This run uses the IHP SG13G2 PDK with a modified .lib file. The gates' delay, capacitance and power values were changed, so the results differ from those of the original IHP SG13G2. The other PDK files (.lef, .gds, wire RC) are unchanged.

[config.mk]
export PLATFORM = ihp-sg13g2
export DESIGN_NAME = uart_baud_gen_os
export DESIGN_NICKNAME = d
export VERILOG_FILES = /design/src/rtl/uart_baud_gen_os.sv
export SDC_FILE = /design/constraint.sdc
export NUM_CORES = 1
export LEC_CHECK = 0
export ABC_AREA = 1
export CAP_MARGIN = 20
export CORE_MARGIN = 18
export CORE_UTILIZATION = 62
export CTS_BUF_LIST = sg13g2_buf_16
export DETAILED_ROUTE_END_ITERATION = 8
export DONT_BUFFER_PORTS = 1
export LIB_FILES = /design/modified/sg13g2_stdcell_typ_1p20V_25C.lib
export PLACE_DENSITY = 0.81
export SLEW_MARGIN = 5
export SYNTH_ARGS = -nofsm -noshare
export SYNTH_HDL_FRONTEND = slang
export SYNTH_SLANG_ARGS = --single-unit
[constraint.sdc]
create_clock -name clk -period 0.9 [get_ports clk]
set_input_delay 0.09 -clock clk [delete_from_list [all_inputs] [get_ports clk]]
set_output_delay 0.09 -clock clk [all_outputs]
set_load 0.005 [all_outputs]
[src/rtl/uart_baud_gen_os.sv]
// uart_baud_gen_os: oversampling baud-rate generator for the UART TX/RX paths.
// Divides clk by a runtime divisor into an oversample tick, then derives a
// bit-boundary TX strobe and a mid-bit RX sample strobe from the tick count.
// rx_sync re-aligns the phase on an RX start-bit edge.
//
// Optional build macro: UART_BAUD_FRAC_DIV_EN
//   Defined   -> FRAC_W-bit fractional accumulator stretches some periods by
//                one cycle, giving an average period of os_div + frac/2^FRAC_W.
//   Undefined -> integer divide only; frac is ignored.
//   The port list is the same in both builds.
//
// Ports:
//   clk            in   system clock
//   rst            in   asynchronous reset, active-high
//   en             in   generator enable; low clears the generator
//   os_div         in   clk cycles per oversample tick (0 treated as 1)
//   frac           in   fractional cycles per tick, units of 1/2^FRAC_W
//   rx_sync        in   pulse that restarts the bit phase (RX start edge)
//   os_tick        out  oversample strobe, one cycle wide
//   rx_sample_tick out  mid-bit sample strobe, one cycle wide
//   tx_bit_tick    out  bit-boundary strobe, one cycle wide
//   os_phase       out  current oversample phase, 0..OS_RATE-1

module uart_baud_gen_os #(
    parameter int DIV_W   = 16,
    parameter int OS_RATE = 16,
    parameter int FRAC_W  = 4,
    localparam int PH_W   = $clog2(OS_RATE)
) (
    input  logic              clk,
    input  logic              rst,
    input  logic              en,
    input  logic [DIV_W-1:0]  os_div,
    input  logic [FRAC_W-1:0] frac,
    input  logic              rx_sync,
    output logic              os_tick,
    output logic              rx_sample_tick,
    output logic              tx_bit_tick,
    output logic [PH_W-1:0]   os_phase
);

    localparam logic [PH_W-1:0] PH_LAST = PH_W'(OS_RATE - 1);
    localparam logic [PH_W-1:0] PH_MID  = PH_W'(OS_RATE / 2);

    logic [DIV_W-1:0] cnt;
    logic [DIV_W-1:0] div_eff;
    logic [PH_W-1:0]  phase;
    logic [PH_W-1:0]  phase_nxt;
    logic             tick_due;
    logic             clear;
    logic             carry;

    assign div_eff   = (os_div == '0) ? DIV_W'(1) : os_div;
    // >= rather than == so a divisor lowered below the running count
    // produces a tick on the very next edge instead of wrapping around.
    assign tick_due  = (cnt >= div_eff);
    assign clear     = !en || rx_sync;
    assign phase_nxt = (phase == PH_LAST) ? '0 : phase + PH_W'(1);
    assign os_phase  = phase;

`ifdef UART_BAUD_FRAC_DIV_EN
    logic [FRAC_W-1:0] acc;
    logic [FRAC_W:0]   acc_sum;

    assign acc_sum = {1'b0, acc} + {1'b0, frac};
    assign carry   = acc_sum[FRAC_W];

    always_ff @(posedge clk or posedge rst) begin
        if (rst) begin
            acc <= '0;
        end else if (clear) begin
            acc <= '0;
        end else if (tick_due) begin
            acc <= acc_sum[FRAC_W-1:0];
        end
    end
`else
    logic unused_frac;

    assign carry       = 1'b0;
    assign unused_frac = ^frac;
`endif

    always_ff @(posedge clk or posedge rst) begin
        if (rst) begin
            cnt            <= '0;
            phase          <= '0;
            os_tick        <= 1'b0;
            rx_sample_tick <= 1'b0;
            tx_bit_tick    <= 1'b0;
        end else if (clear) begin
            // rx_sync wins over a tick due this cycle; that tick is dropped.
            cnt            <= '0;
            phase          <= '0;
            os_tick        <= 1'b0;
            rx_sample_tick <= 1'b0;
            tx_bit_tick    <= 1'b0;
        end else if (tick_due) begin
            // Reloading 0 instead of 1 adds the extra fractional cycle.
            cnt            <= carry ? '0 : DIV_W'(1);
            phase          <= phase_nxt;
            os_tick        <= 1'b1;
            rx_sample_tick <= (phase_nxt == PH_MID);
            tx_bit_tick    <= (phase_nxt == '0);
        end else begin
            cnt            <= cnt + DIV_W'(1);
            os_tick        <= 1'b0;
            rx_sample_tick <= 1'b0;
            tx_bit_tick    <= 1'b0;
        end
    end

endmodule
[ihp-sg13g2_excerpts/config.mk]
# Excerpt of ihp-sg13g2/config.mk
# The design's config.mk overrides what is set with ?=.
export DONT_USE_CELLS += \
sg13g2_lgcp_1 \
sg13g2_sighold \
sg13g2_slgcp_1 \
sg13g2_dfrbp_2
export MIN_ROUTING_LAYER    ?= Metal2
export MAX_ROUTING_LAYER    ?= Metal5
[ihp-sg13g2_excerpts/tech.lef]
# Excerpt of ihp-sg13g2/lef/sg13g2_tech.lef
LAYER Metal1
  TYPE ROUTING ;
  DIRECTION HORIZONTAL ;
  PITCH 0.42 ;
  WIDTH 0.16 ;
END Metal1
LAYER Metal2
  TYPE ROUTING ;
  DIRECTION VERTICAL ;
  PITCH 0.48 ;
  WIDTH 0.20 ;
END Metal2
LAYER Metal3
  TYPE ROUTING ;
  DIRECTION HORIZONTAL ;
  PITCH 0.42 ;
  WIDTH 0.20 ;
END Metal3
LAYER Metal4
  TYPE ROUTING ;
  DIRECTION VERTICAL ;
  PITCH 0.48 ;
  WIDTH 0.20 ;
END Metal4
LAYER Metal5
  TYPE ROUTING ;
  DIRECTION HORIZONTAL ;
  PITCH 0.42 ;
  WIDTH 0.20 ;
END Metal5
# Excerpt of ihp-sg13g2/lef/sg13g2_stdcell.lef
SITE CoreSite
  CLASS CORE ;
  SIZE 0.48 BY 3.78 ;
END CoreSite
[ihp-sg13g2_excerpts/setRC.tcl]
# Excerpt of ihp-sg13g2/setRC.tcl
# Resistance in kohm and capacitance in pF, per um of wire. Final timing uses extracted values instead.
set_layer_rc -layer Metal2 -resistance 2.53519E-03 -capacitance 1.69121E-04
set_layer_rc -layer Metal3 -resistance 1.54329E-03 -capacitance 1.82832E-04
set_layer_rc -layer Metal4 -resistance 6.31424E-04 -capacitance 1.66454E-04
set_layer_rc -layer Metal5 -resistance 6.84051E-04 -capacitance 8.57431E-05
set_wire_rc -signal -resistance 2.07259E-03 -capacitance 1.73072E-04
set_wire_rc -clock -resistance 2.48603E-03 -capacitance 1.44812E-04
[ihp-sg13g2_excerpts/modified/cells.lib]
/* Modified .lib (not the original IHP SG13G2 values) */
/* Excerpt of the modified library that the flow read. Cells: for some kinds of gate, the type with
   the most instances after synthesis of the first run. It also covers part of the worst setup path
   after synthesis of the first run. Some of that path's arcs have their delay table, with only the
   index points near the path's slews and loads. Where several tables fit an arc's edges, the
   slowest sets its delay; tables that set no delay on this path are left out. Further tables are
   examples, with their first few index points only. Other cells, attributes and tables are omitted.
   */
/* /design/modified/sg13g2_stdcell_typ_1p20V_25C.lib (modified) */
library (sg13g2_stdcell_typ_1p20V_25C) {
  delay_model : table_lookup;
  capacitive_load_unit (1,pf);
  leakage_power_unit : "1pW";
  time_unit : "1ns";
  voltage_unit : "1V";
  input_threshold_pct_fall : 50;
  input_threshold_pct_rise : 50;
  nom_voltage : 1.2;
  output_threshold_pct_fall : 50;
  output_threshold_pct_rise : 50;
  slew_lower_threshold_pct_fall : 20;
  slew_lower_threshold_pct_rise : 20;
  slew_upper_threshold_pct_fall : 80;
  slew_upper_threshold_pct_rise : 80;
  power_lut_template (POWER_7x7ds1) {
    variable_1 : input_transition_time;
    variable_2 : total_output_net_capacitance;
  }
  lu_table_template (TIMING_DELAY_7x7ds1) {
    variable_1 : input_net_transition;
    variable_2 : total_output_net_capacitance;
  }
  power_lut_template (passive_POWER_7x1ds1) {
    variable_1 : input_transition_time;
  }
  cell (sg13g2_a22oi_1) {
    area : 10.8486;
    cell_leakage_power : 215.241;
    pin (Y) {
      direction : "output";
      function : "!((A1*A2)+(B1*B2))";
      timing () {
        related_pin : "A1";
        timing_sense : negative_unate;
        timing_type : combinational;
        cell_rise (TIMING_DELAY_7x7ds1) {
          index_1 ("0.0186, 0.0966, 0.174");
          index_2 ("0.001, 0.0234");
          values ( \
            "0.0297414, 0.102053", \
            "0.0451154, 0.120371", \
            "0.0542578, 0.135618" \
          );
        }
      }
    }
    pin (A1) {
      direction : "input";
      capacitance : 0.00353812;
    }
    pin (A2) {
      direction : "input";
      capacitance : 0.00352909;
    }
    pin (B1) {
      direction : "input";
      capacitance : 0.00346317;
    }
    pin (B2) {
      direction : "input";
      capacitance : 0.00343754;
    }
  }
  cell (sg13g2_buf_2) {
    area : 9.072;
    cell_leakage_power : 421.184;
    pin (X) {
      direction : "output";
      function : "A";
      timing () {
        related_pin : "A";
        timing_sense : positive_unate;
        timing_type : combinational;
        cell_rise (TIMING_DELAY_7x7ds1) {
          index_1 ("0.0186, 0.0966, 0.174");
          index_2 ("0.001, 0.0468");
          values ( \
            "0.0398085, 0.0896034", \
            "0.066391, 0.116953", \
            "0.0835904, 0.135205" \
          );
        }
      }
    }
    pin (A) {
      direction : "input";
      capacitance : 0.0024621;
    }
  }
  cell (sg13g2_dfrbpq_1) {
    area : 48.9888;
    cell_leakage_power : 592.199;
    pin (Q) {
      direction : "output";
      function : "IQ";
      timing () {
        related_pin : "CLK";
        timing_sense : non_unate;
        timing_type : rising_edge;
        cell_rise (TIMING_DELAY_7x7ds1) {
          index_1 ("0.0186, 0.0966, 0.174");
          index_2 ("0.001, 0.0234");
          values ( \
            "0.137555, 0.194969", \
            "0.170617, 0.228538", \
            "0.193206, 0.25102" \
          );
        }
      }
    }
    pin (CLK) {
      direction : "input";
      capacitance : 0.00288047;
      internal_power () {
        rise_power (passive_POWER_7x1ds1) {
          index_1 ("0.0186, 0.0966");
          values ( \
            "0.00695948, 0.00671611" \
          );
        }
      }
    }
    pin (D) {
      direction : "input";
      capacitance : 0.0014764;
    }
    pin (RESET_B) {
      direction : "input";
      capacitance : 0.00529013;
    }
    ff (IQ,IQN) {
      clear : "RESET_B'";
      clocked_on : "CLK";
      next_state : "D";
    }
  }
  cell (sg13g2_inv_1) {
    area : 5.4432;
    cell_leakage_power : 90.0946;
    pin (Y) {
      direction : "output";
      function : "!(A)";
      timing () {
        related_pin : "A";
        timing_sense : negative_unate;
        timing_type : combinational;
        cell_rise (TIMING_DELAY_7x7ds1) {
          index_1 ("0.0186, 0.0966");
          index_2 ("0.001, 0.0234");
          values ( \
            "0.0106936, 0.0441464", \
            "0.0207134, 0.0662371" \
          );
        }
      }
      internal_power () {
        related_pin : "A";
        rise_power (POWER_7x7ds1) {
          index_1 ("0.0186, 0.0966");
          index_2 ("0.001, 0.0234, 0.039");
          values ( \
            "0.00103249, 0.00132772, 0.00132366", \
            "0.00103219, 0.00116338, 0.00121551" \
          );
        }
      }
    }
    pin (A) {
      direction : "input";
      capacitance : 0.00263805;
    }
  }
  cell (sg13g2_nand2_2) {
    area : 10.8864;
    cell_leakage_power : 317.978;
    pin (Y) {
      direction : "output";
      function : "!(A*B)";
      timing () {
        related_pin : "A";
        timing_sense : negative_unate;
        timing_type : combinational;
        cell_fall (TIMING_DELAY_7x7ds1) {
          index_1 ("0.0186, 0.0966");
          index_2 ("0.001, 0.0468");
          values ( \
            "0.0208192, 0.0963652", \
            "0.0364982, 0.127414" \
          );
        }
      }
    }
    pin (A) {
      direction : "input";
      capacitance : 0.00503246;
    }
    pin (B) {
      direction : "input";
      capacitance : 0.00514182;
    }
  }
  cell (sg13g2_nor2_1) {
    area : 7.2576;
    cell_leakage_power : 135.995;
    pin (Y) {
      direction : "output";
      function : "!(A+B)";
      internal_power () {
        related_pin : "B";
        rise_power (POWER_7x7ds1) {
          index_1 ("0.0186, 0.0966");
          index_2 ("0.001, 0.0234");
          values ( \
            "0.00150292, 0.00178403", \
            "0.00144679, 0.0016136" \
          );
        }
      }
    }
    pin (A) {
      direction : "input";
      capacitance : 0.00316231;
    }
    pin (B) {
      direction : "input";
      capacitance : 0.00303582;
    }
  }
  cell (sg13g2_nor2_2) {
    area : 10.8864;
    pin (Y) {
      direction : "output";
      function : "!(A+B)";
      timing () {
        related_pin : "B";
        timing_sense : negative_unate;
        timing_type : combinational;
        cell_rise (TIMING_DELAY_7x7ds1) {
          index_1 ("0.0186, 0.0966, 0.174");
          index_2 ("0.001, 0.0234");
          values ( \
            "0.0164623, 0.0526381", \
            "0.02734, 0.0706183", \
            "0.0329374, 0.0856549" \
          );
        }
      }
    }
    pin (A) {
      direction : "input";
      capacitance : 0.00603545;
    }
    pin (B) {
      direction : "input";
      capacitance : 0.00582849;
    }
  }
  cell (sg13g2_nor2b_2) {
    area : 12.7008;
    pin (Y) {
      direction : "output";
      function : "!(A+!B_N)";
      timing () {
        related_pin : "A";
        timing_sense : negative_unate;
        timing_type : combinational;
        cell_rise (TIMING_DELAY_7x7ds1) {
          index_1 ("0.0186, 0.0966, 0.174");
          index_2 ("0.001, 0.0468");
          values ( \
            "0.0162826, 0.0884665", \
            "0.0271918, 0.107189", \
            "0.0327027, 0.124986" \
          );
        }
      }
      timing () {
        related_pin : "B_N";
        timing_sense : positive_unate;
        timing_type : combinational;
        cell_rise (TIMING_DELAY_7x7ds1) {
          index_1 ("0.0186, 0.0966, 0.174");
          index_2 ("0.001, 0.0468, 0.078");
          values ( \
            "0.0416354, 0.11341, 0.161003", \
            "0.0617895, 0.133627, 0.181371", \
            "0.0751699, 0.147428, 0.195153" \
          );
        }
      }
    }
    pin (A) {
      direction : "input";
      capacitance : 0.00589852;
    }
    pin (B_N) {
      direction : "input";
      capacitance : 0.00278769;
    }
  }
  cell (sg13g2_nor3_2) {
    area : 16.3296;
    pin (Y) {
      direction : "output";
      function : "!(A+B+C)";
      timing () {
        related_pin : "C";
        timing_sense : negative_unate;
        timing_type : combinational;
        cell_rise (TIMING_DELAY_7x7ds1) {
          index_1 ("0.0186, 0.0966");
          index_2 ("0.001, 0.0468");
          values ( \
            "0.0245379, 0.134369", \
            "0.0368495, 0.149905" \
          );
        }
      }
    }
    pin (A) {
      direction : "input";
      capacitance : 0.00599008;
    }
    pin (B) {
      direction : "input";
      capacitance : 0.00598187;
    }
    pin (C) {
      direction : "input";
      capacitance : 0.00579472;
    }
  }
  cell (sg13g2_xnor2_1) {
    area : 14.5152;
    cell_leakage_power : 272.674;
    pin (Y) {
      direction : "output";
      function : "!(A^B)";
      timing () {
        related_pin : "B";
        timing_sense : positive_unate;
        timing_type : combinational;
        when : "A";
        cell_rise (TIMING_DELAY_7x7ds1) {
          index_1 ("0.0186, 0.0966, 0.174");
          index_2 ("0.001, 0.0234");
          values ( \
            "0.034036, 0.067448", \
            "0.0501655, 0.084331", \
            "0.0608395, 0.095452" \
          );
        }
      }
    }
    pin (A) {
      direction : "input";
      capacitance : 0.00511583;
    }
    pin (B) {
      direction : "input";
      capacitance : 0.00463036;
    }
  }
}
The following results are with the modified .lib, not the original.
Cells and area after synthesis of the first run, for the excerpt's cell types:

Instances and area
* nor2_1: count 44, area 319.3 um^2
* inv_1: count 43, area 234.1 um^2
* dfrbpq_1: count 23, area 1126.7 um^2
* a22oi_1: count 8, area 86.8 um^2
* nand2_2: count 6, area 65.3 um^2
* nor2_2: count 4, area 43.5 um^2
* nor3_2: count 2, area 32.7 um^2
* nor2b_2: count 2, area 25.4 um^2
* xnor2_1: count 1, area 14.5 um^2
* buf_2: count 1, area 9.1 um^2
* types not in the excerpt (10): count 64, area 577.0 um^2
* all cells: count 198, area 2534.4 um^2

Worst setup path after synthesis of the first run, arc by arc:

OpenSTA, ideal clock, no wires.

* path type: reg2reg
* clock arrival at the launching flip-flop: 0.0000 ns

Arcs
* dfrbpq_1: arc CLK -> Q, edge in and out rise -> rise, input transition 0.0000 ns, load capacitance 0.0128 pF, arc delay 0.1600 ns, output arrival 0.1600 ns
* nor2b_2: arc B_N -> Y, edge in and out rise -> rise, input transition 0.0551 ns, load capacitance 0.0114 pF, arc delay 0.0673 ns, output arrival 0.2272 ns
* nand2_2: arc A -> Y, edge in and out rise -> fall, input transition 0.0348 ns, load capacitance 0.0112 pF, arc delay 0.0416 ns, output arrival 0.2688 ns
* nor3_2: arc C -> Y, edge in and out fall -> rise, input transition 0.0364 ns, load capacitance 0.0113 pF, arc delay 0.0523 ns, output arrival 0.3211 ns
* nand2_2: arc A -> Y, edge in and out rise -> fall, input transition 0.0574 ns, load capacitance 0.0083 pF, arc delay 0.0418 ns, output arrival 0.3629 ns
* nor2_2: arc B -> Y, edge in and out fall -> rise, input transition 0.0327 ns, load capacitance 0.0113 pF, arc delay 0.0357 ns, output arrival 0.3986 ns
* nand2_2: arc A -> Y, edge in and out rise -> fall, input transition 0.0351 ns, load capacitance 0.0083 pF, arc delay 0.0366 ns, output arrival 0.4352 ns
* nor2_2: arc B -> Y, edge in and out fall -> rise, input transition 0.0304 ns, load capacitance 0.0113 pF, arc delay 0.0353 ns, output arrival 0.4705 ns
* nand2_2: arc A -> Y, edge in and out rise -> fall, input transition 0.0349 ns, load capacitance 0.0083 pF, arc delay 0.0366 ns, output arrival 0.5071 ns
* nor2_2: arc B -> Y, edge in and out fall -> rise, input transition 0.0308 ns, load capacitance 0.0113 pF, arc delay 0.0353 ns, output arrival 0.5424 ns
* nand2_2: arc A -> Y, edge in and out rise -> fall, input transition 0.0350 ns, load capacitance 0.0083 pF, arc delay 0.0367 ns, output arrival 0.5791 ns
* nor2b_2: arc A -> Y, edge in and out fall -> rise, input transition 0.0306 ns, load capacitance 0.0113 pF, arc delay 0.0345 ns, output arrival 0.6136 ns
* nand2_2: arc A -> Y, edge in and out rise -> fall, input transition 0.0349 ns, load capacitance 0.0083 pF, arc delay 0.0366 ns, output arrival 0.6502 ns
* nor2_2: arc B -> Y, edge in and out fall -> rise, input transition 0.0308 ns, load capacitance 0.0077 pF, arc delay 0.0294 ns, output arrival 0.6796 ns
* xnor2_1: arc B -> Y, edge in and out rise -> rise, input transition 0.0274 ns, load capacitance 0.0031 pF, arc delay 0.0390 ns, output arrival 0.7186 ns
* nor2_1: arc A -> Y, edge in and out rise -> fall, input transition 0.0294 ns, load capacitance 0.0015 pF, arc delay 0.0159 ns, output arrival 0.7345 ns

* arrival time: 0.7345 ns
* required time: 0.7995 ns
* slack: 0.0650 ns

The following results are with the modified .lib, not the original.
==> results.json, run 1 <==
{
  "cts.sinks": 23,
  "cp_common_cell": "nand2_2",
  "ir_drop_mv": 13.7,
  "tap_cells": 0,
  "worst_slew_pin_slew_ns": 0.169,
  "synth.net_count": 222,
  "clock_skew_ns": 0.000459,
  "initial_core_util_pct": 66.1,
  "dr.pass1.iters": 4,
  "syn_inst": 198,
  "grt_pass1_vias": 1210,
  "clk_latency_ns": 0.09,
  "max_stage_delay_ns": 0.17,
  "post-route-drc-count": 0,
  "whs_ns": 0.148,
  "antenna_found_initial": 0,
  "grt_overflow_total": 0,
  "fin_crit_sh_pct": 101,
  "track_usage_pct": 6.54,
  "max_cap_viol_count": 0,
  "drive_gt1_share_pct": 21.3,
  "cts_tree": "built",
  "yosysWarnings": 1,
  "cp_slowest_cell": "dfrbpq_2",
  "start_kind": "flop",
  "syn_to_final_growth_pct": 22.3,
  "finalHoldViolCount": 0,
  "p_per_area_nw_per_um2": 602,
  "portBuffers": 0,
  "cp-end-kind": "flop",
  "crit_family": "simple AND/OR/NAND/NOR gates",
  "rows": 16,
  "outcome": "finished, violations left",
  "viasPerCell": 5.98,
  "place.gp.congestion": 0.473,
  "fmax_mhz": 1100,
  "antenna_cells": 0,
  "stdcell_area_um2": 3100,
  "rsz0062_at_grt": "true",
  "period_minus_slack_ns": 0.912,
  "finalSetupViolCount": 5,
  "first_iter_violations": 100,
  "root_buffer": "buf_16",
  "path_cells": "inv_2 -> nor2b_2 -> nand2_2 -> nor3_2 -> nand2_2 -> nor2_2 -> nand2_2 -> nor2_2 -> nand2_2 -> nor2_2 -> nand2_2 -> nor2b_2 -> nand2_2 -> nor2_2 -> xnor2_1 -> nor2_1",
  "critPathMaxFanout": 3,
  "routedWlPerCell_um": 22.1,
  "yosys_register_bits": 23,
  "cts_buffers": 5,
  "placed_area_um2": 2590,
  "die_h_um": 99.9,
  "grt_max_degree": 9,
  "worst-path-buf-inv": 1,
  "die_w_um": 99.9,
  "fin_ws_ns": -0.0123,
  "hold_buffers": 0,
  "crit_required_ns": 0.89,
  "wl_um": 4980,
  "die-area_um2": 9990,
  "dp_hpwl_um": 3450,
  "worstPathArrival_ns": 0.91,
  "leakagePower_nw": 112,
  "htreeDepth": 2,
  "ant_nets": 0,
  "ys_seq_area_share_pct": 44.5,
  "finalMaxSlewViolations": 0,
  "cts_max_path_buffers": 2,
  "coreArea_um2": 3830,
  "clk_pin_slew_ns": 0.02,
  "grt_first_pass_wirelength_um": 7110,
  "hold_class": "in -> async",
  "final_nets": 250,
  "vias": 1346,
  "violations": "negative setup slack",
  "max_slew_margin_pct": 93.3,
  "syn_avg_cell_area_um2": 12.8,
  "io_pins": 31,
  "drv_fanout": 0,
  "synth_area_um2": 2530,
  "total_power_w": 0.00187,
  "crit_type": "reg -> reg",
  "ys_types": 20
}
==> cell usage in the layout, fill, tap and decap left out, types with 4 or more instances in the layout <==
| cell | n |
|---|---|
| nand2b_1 | 5 |
| nand2_1 | 5 |
| inv_1 | 43 |
| buf_16 | 5 |
| dfrbpq_1 | 21 |
| nor2b_2 | 4 |
| nor2_2 | 9 |
| nor2b_1 | 13 |
| buf_1 | 20 |
| a21oi_1 | 7 |
| nand2_2 | 7 |
| nor2_1 | 39 |
| a22oi_1 | 8 |
| nor4_1 | 4 |
| nor3_2 | 15 |
| nor3_1 | 8 |
==> Yosys cell counts <==
cell type  number  area share (%)
nor3_2          2             1.3
xnor2_1         1            0.57
buf_2           1            0.36
inv_1          43             9.2
nand2_2         6             2.6
nand3b_1        1            0.50
a22oi_1         8             3.4
nor2_1         44              13
inv_2           1            0.29
nand2_1         6             1.7
nor4_1          4             1.7
nand2b_1        5             1.8
nand3_1         2            0.72
dfrbpq_1       23              44
a21oi_1         8             2.9
buf_1           1            0.29
nor2b_2         2             1.0
nor3_1         21             7.5
nor2_2          4             1.7
nor2b_1        15             5.4
==> flip-flops by register name, indices dropped and copies added (netlist names) <==
| register | flops |
|---|---|
| os_phase | 4 |
| tx_bit_tick | 1 |
| os_tick | 1 |
| rx_sample_tick | 1 |
| cnt | 16 |
==> cell families (layout without fill, tap and decap cells) <==
group                  Yosys count  in the layout  synth area share, %
AND/OR/NAND/NOR                112            112                 38.5
buffers and inverters           46             73                 10.2
flip-flops                      23             23                 44.5
AO/OA/AOI/OAI                   16             16                 6.29
XOR/XNOR                         1              1                0.573
==> worst paths after layout <==
kind / slack [ns] / from / cells past startpoint / endpoint
worst max-delay path: -0.01 / cnt[1] / 16 / cnt[15]
worst min-delay path: 0.15 / rst / 1 / os_phase[3]
worst max register to register: -0.01 / cnt[1] / 16 / cnt[15]
worst min register to register: 0.24 / cnt[15] / 2 / cnt[15]
max in group asynchronous: 0.54 / rst / 2 / cnt[10]
min in group clk: 0.19 / en / 5 / os_phase[2]
==> worst register-to-register path, delay by kind of cell (launching register included) <==
kind	cells	stage delay [ns]
DFF	1	0.17
and+or+nand+nor	14	0.58
buffers and inverters	1	0.02
xor gates and xnor gates	1	0.04
==> power breakdown <==
part	total, W	switching [W]	internal [W]
logic	0.0000956	0.0000635	0.0000321
clock network	0.000887	0.000302	0.000585
registers	0.000885	0.00000406	0.000881
total	0.00187	0.000369	0.00150
==> layer usage <==
layer   GRT usage, %  vias up  routed length [µm]
Metal1             -      690                   -
Metal5             0        -                   0
Metal3          9.08       60                1900
Metal4             0        0                 274
Metal2          18.2      596                2810
==> metrics by stage <==
stage | util, % | setup slack [ns] | cells | TNS [ns]
after floorplan | - | 0.0650 | 198 | 0
after global placement | 67.7 | 0.0320 | 205 | 0
after detailed placement | 67.7 | 0.00920 | 205 | 0
after CTS | 74.0 | 0.00396 | 211 | 0
after global routing | 80.9 | -0.0922 | 225 | -1.02
final | 80.9 | -0.0123 | 225 | -0.0363
==> layout make-up <==
cell class | count | area, µm²
multi-input combinational | 129 | 1280
clock buffer | 5 | 227
fill | 152 | 731
clock inverter | 1 | 5.44
timing repair buffer | 23 | 216
sequential | 23 | 1130
inverter | 44 | 243
==> timing repair <==
item | 4_1_cts | 5_1_grt
endpoints found under the setup margin | 2 | 21
resized for setup | 3 | 27
pin swaps | 0 | 18
setup buffers | 0 | 14
Power figures use the tool's default switching activity.
==> inputs of run 2 (changes only) <==
--- a/config.mk
+++ b/config.mk
@@ -7,13 +7,14 @@
 export LEC_CHECK = 0
 export ABC_AREA = 1
 export CAP_MARGIN = 20
-export CORE_MARGIN = 18
+export CORE_MARGIN = 22
 export CORE_UTILIZATION = 62
 export CTS_BUF_LIST = sg13g2_buf_16
 export DETAILED_ROUTE_END_ITERATION = 8
 export DONT_BUFFER_PORTS = 1
 export LIB_FILES = /design/modified/sg13g2_stdcell_typ_1p20V_25C.lib
 export PLACE_DENSITY = 0.81
+export RECOVER_POWER = 100
 export SLEW_MARGIN = 5
 export SYNTH_ARGS = -nofsm -noshare
 export SYNTH_HDL_FRONTEND = slang
The following results are with the modified .lib, not the original.
==> run 2 against run 1 <==
Compared with the run above: the run still ends with negative setup slack unresolved; count of clock-buffer cells in the layout stayed put; worst hold slack hardly changed; global-route usage is 0.57 points lower; combinational power is 13% lower; utilization is 3.1 points lower; register-to-register slack hardly changed; via count is 1.4% lower; first-iteration DRC count is 33% lower; non-clock buffer count is 4 higher; largest cell class unchanged; sequential power hardly changed; maximum frequency is 0.95% higher; final cell count is 1.8% higher.
==> results.json, run 2 (synthesis gave the netlist of run 1 again) <==
{
  "post-route-drc-count": 0,
  "max_cap_viol_count": 0,
  "worstPathArrival_ns": 0.90,
  "crit_type": "reg -> reg",
  "first_iter_violations": 67,
  "routedWlPerCell_um": 20.7,
  "period_minus_slack_ns": 0.904,
  "ir_drop_mv": 3.05,
  "start_kind": "flop",
  "coreArea_um2": 3860,
  "wl_um": 4750,
  "outcome": "finished, violations left",
  "violations": "negative setup slack",
  "dp_hpwl_um": 3740,
  "track_usage_pct": 5.97,
  "clock_skew_ns": 0.00165,
  "final_nets": 254,
  "grt_max_degree": 9,
  "crit_required_ns": 0.89,
  "placed_area_um2": 2610,
  "hold_buffers": 0,
  "vias": 1327,
  "cp-startpoint": "cnt[0]",
  "stdcell_area_um2": 3000,
  "wl_metal2_um": 2720,
  "rsz0062_at_grt": "true",
  "reg2reg_from": "cnt[0]",
  "max_stage_delay_ns": 0.15,
  "fin_ws_ns": -0.00374,
  "cp_slowest_cell": "dfrbpq_1",
  "fin_crit_sh_pct": 100,
  "fmax_mhz": 1110,
  "routed.top_layer": "Metal4",
  "htreeDepth": 2,
  "drive_gt1_share_pct": 14.8,
  "path_cells": "nor2b_2 -> nand2_2 -> nor3_2 -> nand2_2 -> nor2_2 -> nand2_2 -> nor2_2 -> nand2_2 -> nor2_2 -> nand2_2 -> nor2b_2 -> nand2_2 -> nor2_2 -> buf_1 -> nor3_1",
  "final_cell_mix": "nor2_1, inv_1, buf_1",
  "clk_pin_slew_ns": 0.02,
  "cp_common_cell": "nand2_2",
  "grt_overflow_total": 0,
  "antenna_found_initial": 0,
  "die_h_um": 108,
  "ant_nets": 0,
  "leakagePower_nw": 115,
  "final_util_pct": 77.8,
  "min_from": "en",
  "cts_max_path_buffers": 2,
  "routed-wl-metal3_um": 1850,
  "finalMaxSlewViolations": 0,
  "cp-end-kind": "flop",
  "r2r_slack_ns": -0.004,
  "dr.pass1.iters": 4,
  "drv_fanout": 0,
  "finalSetupViolCount": 1,
  "syn_to_final_growth_pct": 18.5,
  "portBuffers": 0,
  "root_buffer": "buf_16",
  "antenna_cells": 0,
  "viasPerCell": 5.79,
  "place.gp.congestion": 0.505,
  "routed-wl-metal4_um": 181,
  "die_w_um": 108,
  "clk_latency_ns": 0.09,
  "largest-register": "cnt",
  "cts.sinks": 23,
  "critPathMaxFanout": 3,
  "cts_tree": "built",
  "grt_first_pass_wirelength_um": 7400,
  "worst_slew_pin_slew_ns": 0.174,
  "grt_pass1_vias": 1201,
  "finalHoldViolCount": 0,
  "layout_commonest_cell": "nor2_1",
  "tap_cells": 0,
  "hold_class": "in -> reg",
  "largest_reg_flops": 16,
  "initial_core_util_pct": 65.6,
  "rows": 16,
  "cts_buffers": 5,
  "io_pins": 31,
  "die-area_um2": 11700,
  "p_per_area_nw_per_um2": 619,
  "max_slew_margin_pct": 93.1
}
## run 2: changes by cell type in the layout (fill, tap and decap cells not counted), sizes merged
cell and delta:
buf +4
## run 2: worst paths after layout
kind / endpoint / cells after the start
max in group asynchronous: cnt[1] / 2
min in group asynchronous: rx_sample_tick / 1
worst min register to register: cnt[10] / 2
worst max register to register: cnt[14] / 15
worst max-delay path: cnt[14] / 15
worst min-delay path: os_phase[1] / 5
## run 2: per-stage QoR
stage	setup WS (ns)	hold slack (ns)	total power (W)	setup TNS [ns]	cells
after floorplan	0.0650	0.217	0.000944	0	198
final	-0.00374	0.148	0.00186	-0.00374	229
after global routing	-0.0893	0.160	0.00192	-0.408	229
after CTS	0.00409	0.149	0.00187	0	213
after detailed placement	-0.00247	0.234	0.000967	-0.00247	206
after global placement	0.0306	0.229	0.000962	0	206
## run 2: per-layer routing
layer | vias up | track usage, %
Metal4 | 0 | 0
Metal5 | - | 0
Metal1 | 698 | -
Metal2 | 594 | 17.2
Metal3 | 35 | 7.93
## run 2: cell type report
cell class              instances  area [µm²]
flip-flops and latches         23        1130
repair buffers                 27         214
clock buffers                   5         227
fillers                       179         858
multi-input cells             129        1180
inverters                      44         245
clock inverters                 1        5.44
## run 2: timing repair
item	in CTS	in global routing
endpoints found under the setup margin	2	21
setup buffers	1	17
cloned	0	0
gates resized for setup	1	14
pin swaps	0	13
## run 2: report_power, final
part / internal, W / switching [W]
registers: 0.000881 / 0.00000364
logic: 0.0000258 / 0.0000574
clock network: 0.000585 / 0.000307
total: 0.00149 / 0.000368
## run 2: critical path, delay by kind of cell, from the launching register on
family / cells / cell delay, ns
buf+inv: 1 / 0.05
simple gates: 14 / 0.60
flops: 1 / 0.15
==> inputs of run 3 (changes only) <==
--- a/config.mk
+++ b/config.mk
@@ -7,13 +7,16 @@
 export LEC_CHECK = 0
 export ABC_AREA = 1
 export CAP_MARGIN = 20
+export CELL_PAD_IN_SITES_DETAIL_PLACEMENT = 2
+export CELL_PAD_IN_SITES_GLOBAL_PLACEMENT = 2
+export CORE_ASPECT_RATIO = 0.75
 export CORE_MARGIN = 22
-export CORE_UTILIZATION = 62
+export CORE_UTILIZATION = 37
 export CTS_BUF_LIST = sg13g2_buf_16
 export DETAILED_ROUTE_END_ITERATION = 8
 export DONT_BUFFER_PORTS = 1
 export LIB_FILES = /design/modified/sg13g2_stdcell_typ_1p20V_25C.lib
-export PLACE_DENSITY = 0.81
+export PLACE_DENSITY_LB_ADDON = 0.08
 export RECOVER_POWER = 100
 export SLEW_MARGIN = 5
 export SYNTH_ARGS = -nofsm -noshare
The following results are with the modified .lib, not the original.
==> run 3 against run 2 <==
Compared with the run above: the flow now finishes without violations; sequential cell count unchanged; worst hold slack got worse by 0.016 ns; clock skew about the same; count of clock-buffer cells in the layout unchanged; sequential power about the same; final area increased by 4.5%; register-to-register slack about the same; utilization decreased by 29 points; first-iteration DRC count decreased by 33%; maximum frequency increased by 0.93%; critical path type unchanged.
==> results.json, run 3 (synthesis gave the netlist of run 1 again) <==
{
  "clock_skew_ns": 0.00176,
  "max_slew_margin_pct": 92.8,
  "largest-register": "cnt",
  "clk_latency_ns": 0.09,
  "finalHoldViolCount": 0,
  "fin_cells": 231,
  "timing.rr.end": "cnt[15]",
  "io_pins": 31,
  "r2r_slack_ns": 0.005,
  "syn_to_final_growth_pct": 23.8,
  "final_nets": 256,
  "grt_first_pass_wirelength_um": 8900,
  "antenna_cells": 0,
  "cts.sinks": 23,
  "viasPerCell": 5.73,
  "start_kind": "flop",
  "vias": 1324,
  "outcome": "finished clean",
  "whs_ns": 0.133,
  "track_usage_pct": 4.93,
  "worstPathArrival_ns": 0.89,
  "first_iter_violations": 45,
  "placed_cells": 212,
  "crit_type": "reg -> reg",
  "dpl_worst_slack_ns": -0.0195,
  "crit_required_ns": 0.89,
  "wl_um": 6110,
  "n_fill_cell": 434,
  "rsz0062_at_grt": "true",
  "reg2reg_from": "cnt[3]",
  "largest_reg_flops": 16,
  "fmax_mhz": 1120,
  "dp_hpwl_um": 4660,
  "placed_area_um2": 2660,
  "cp-end-kind": "flop",
  "leakagePower_nw": 360,
  "grt_overflow_total": 0,
  "finalSetupViolCount": 0,
  "tap_cells": 0,
  "critPathMaxFanout": 5,
  "drive_gt1_share_pct": 20.3,
  "finalMaxSlewViolations": 0,
  "fin_ws_ns": 0.00462,
  "grt_pass1_vias": 1335,
  "rows": 18,
  "root_buffer": "buf_16",
  "antenna_found_initial": 0,
  "hold_buffers": 0,
  "initial_core_util_pct": 39.2,
  "portBuffers": 0,
  "clk_pin_slew_ns": 0.02,
  "htreeDepth": 2,
  "fin_crit_sh_pct": 99.5,
  "max_cap_viol_count": 0,
  "hold_class": "in -> async",
  "worst_slew_pin_slew_ns": 0.181,
  "die-area_um2": 16100,
  "coreArea_um2": 6470,
  "post-route-drc-count": 0,
  "routedWlPerCell_um": 26.5,
  "drv_fanout": 0,
  "grt_max_degree": 9,
  "die_h_um": 116,
  "p_per_area_nw_per_um2": 601,
  "place.gp.congestion": 0.498,
  "stdcell_area_um2": 3140,
  "ant_nets": 0,
  "layout_commonest_cell": "inv_1",
  "ff2ff_path_depth": 15,
  "cts_tree": "built",
  "die_w_um": 140,
  "cts_buffers": 5,
  "cts_max_path_buffers": 2,
  "final_cell_mix": "inv_1, nor2_1, buf_1",
  "ir_drop_mv": 5.78,
  "dr.pass1.iters": 4,
  "period_minus_slack_ns": 0.895
}
[run 3: worst max-delay path by stage]
stage / slack [ns] / endpoint / from / cells past startpoint
after detailed placement: -0.02 / os_phase[2] / cnt[3] / 18
after global placement: 0.04 / os_phase[1] / cnt[3] / 19
after floorplan: 0.06 / cnt[15] / cnt[0] / 15
after global routing: -0.08 / cnt[14] / cnt[3] / 15
after CTS: 0.001 / cnt[13] / cnt[3] / 18
final: 0.005 / cnt[15] / cnt[3] / 15
[run 3: cell type report]
type / count / area, µm² / area share [%]
Multi-Input combinational cell: 129 / 1290 / 41.0
Sequential cell: 23 / 1130 / 36.0
Timing Repair Buffer: 29 / 245 / 7.81
Inverter: 44 / 243 / 7.75
Clock buffer: 5 / 227 / 7.23
Clock inverter: 1 / 5.44 / 0.174
[run 3: what timing repair did]
| item | in CTS | in global routing |
|---|---|---|
| setup buffers | 0 | 13 |
| gates cloned | 0 | 0 |
| gates resized for setup | 3 | 23 |
| setup endpoints to repair | 12 | 21 |
| pin swaps | 0 | 6 |
[run 3: per-layer routing]
| layer | GRT usage (%) | vias up | wire (µm) |
|---|---|---|---|
| Metal5 | 0 | - | 0 |
| Metal2 | 13.0 | 619 | 3520 |
| Metal4 | 0 | 0 | 25 |
| Metal3 | 7.42 | 2 | 2570 |
| Metal1 | - | 703 | - |
[run 3: critical path, cell delays in order, from the launching register on]
cell      delay [ns]
dfrbpq_2        0.18
buf_1           0.06
inv_2           0.02
nor3_2          0.06
nand2_2         0.05
nor2_2          0.03
nand2_2         0.04
nor2_2          0.03
nand2_2         0.05
nor2_2          0.04
nand2_2         0.04
nor2b_2         0.03
nand2_2         0.04
nor2_2          0.04
xnor2_1         0.04
nor2_2          0.03
[run 3: metrics by stage]
| stage | total power, W | utilization, % | TNS [ns] |
|---|---|---|---|
| after CTS | 0.00189 | 44.9 | 0 |
| after floorplan | 0.000944 | - | 0 |
| after global routing | 0.00195 | 48.5 | -0.922 |
| after global placement | 0.000969 | 41.1 | 0 |
| final | 0.00189 | 48.5 | 0 |
| after detailed placement | 0.000974 | 41.1 | -0.0648 |
[run 3: power breakdown]
part | internal (W) | switching [W] | total, W
Sequential | 0.000881 | 0.00000412 | 0.000885
Clock | 0.000585 | 0.000321 | 0.000907
Combinational | 0.0000295 | 0.0000640 | 0.0000935
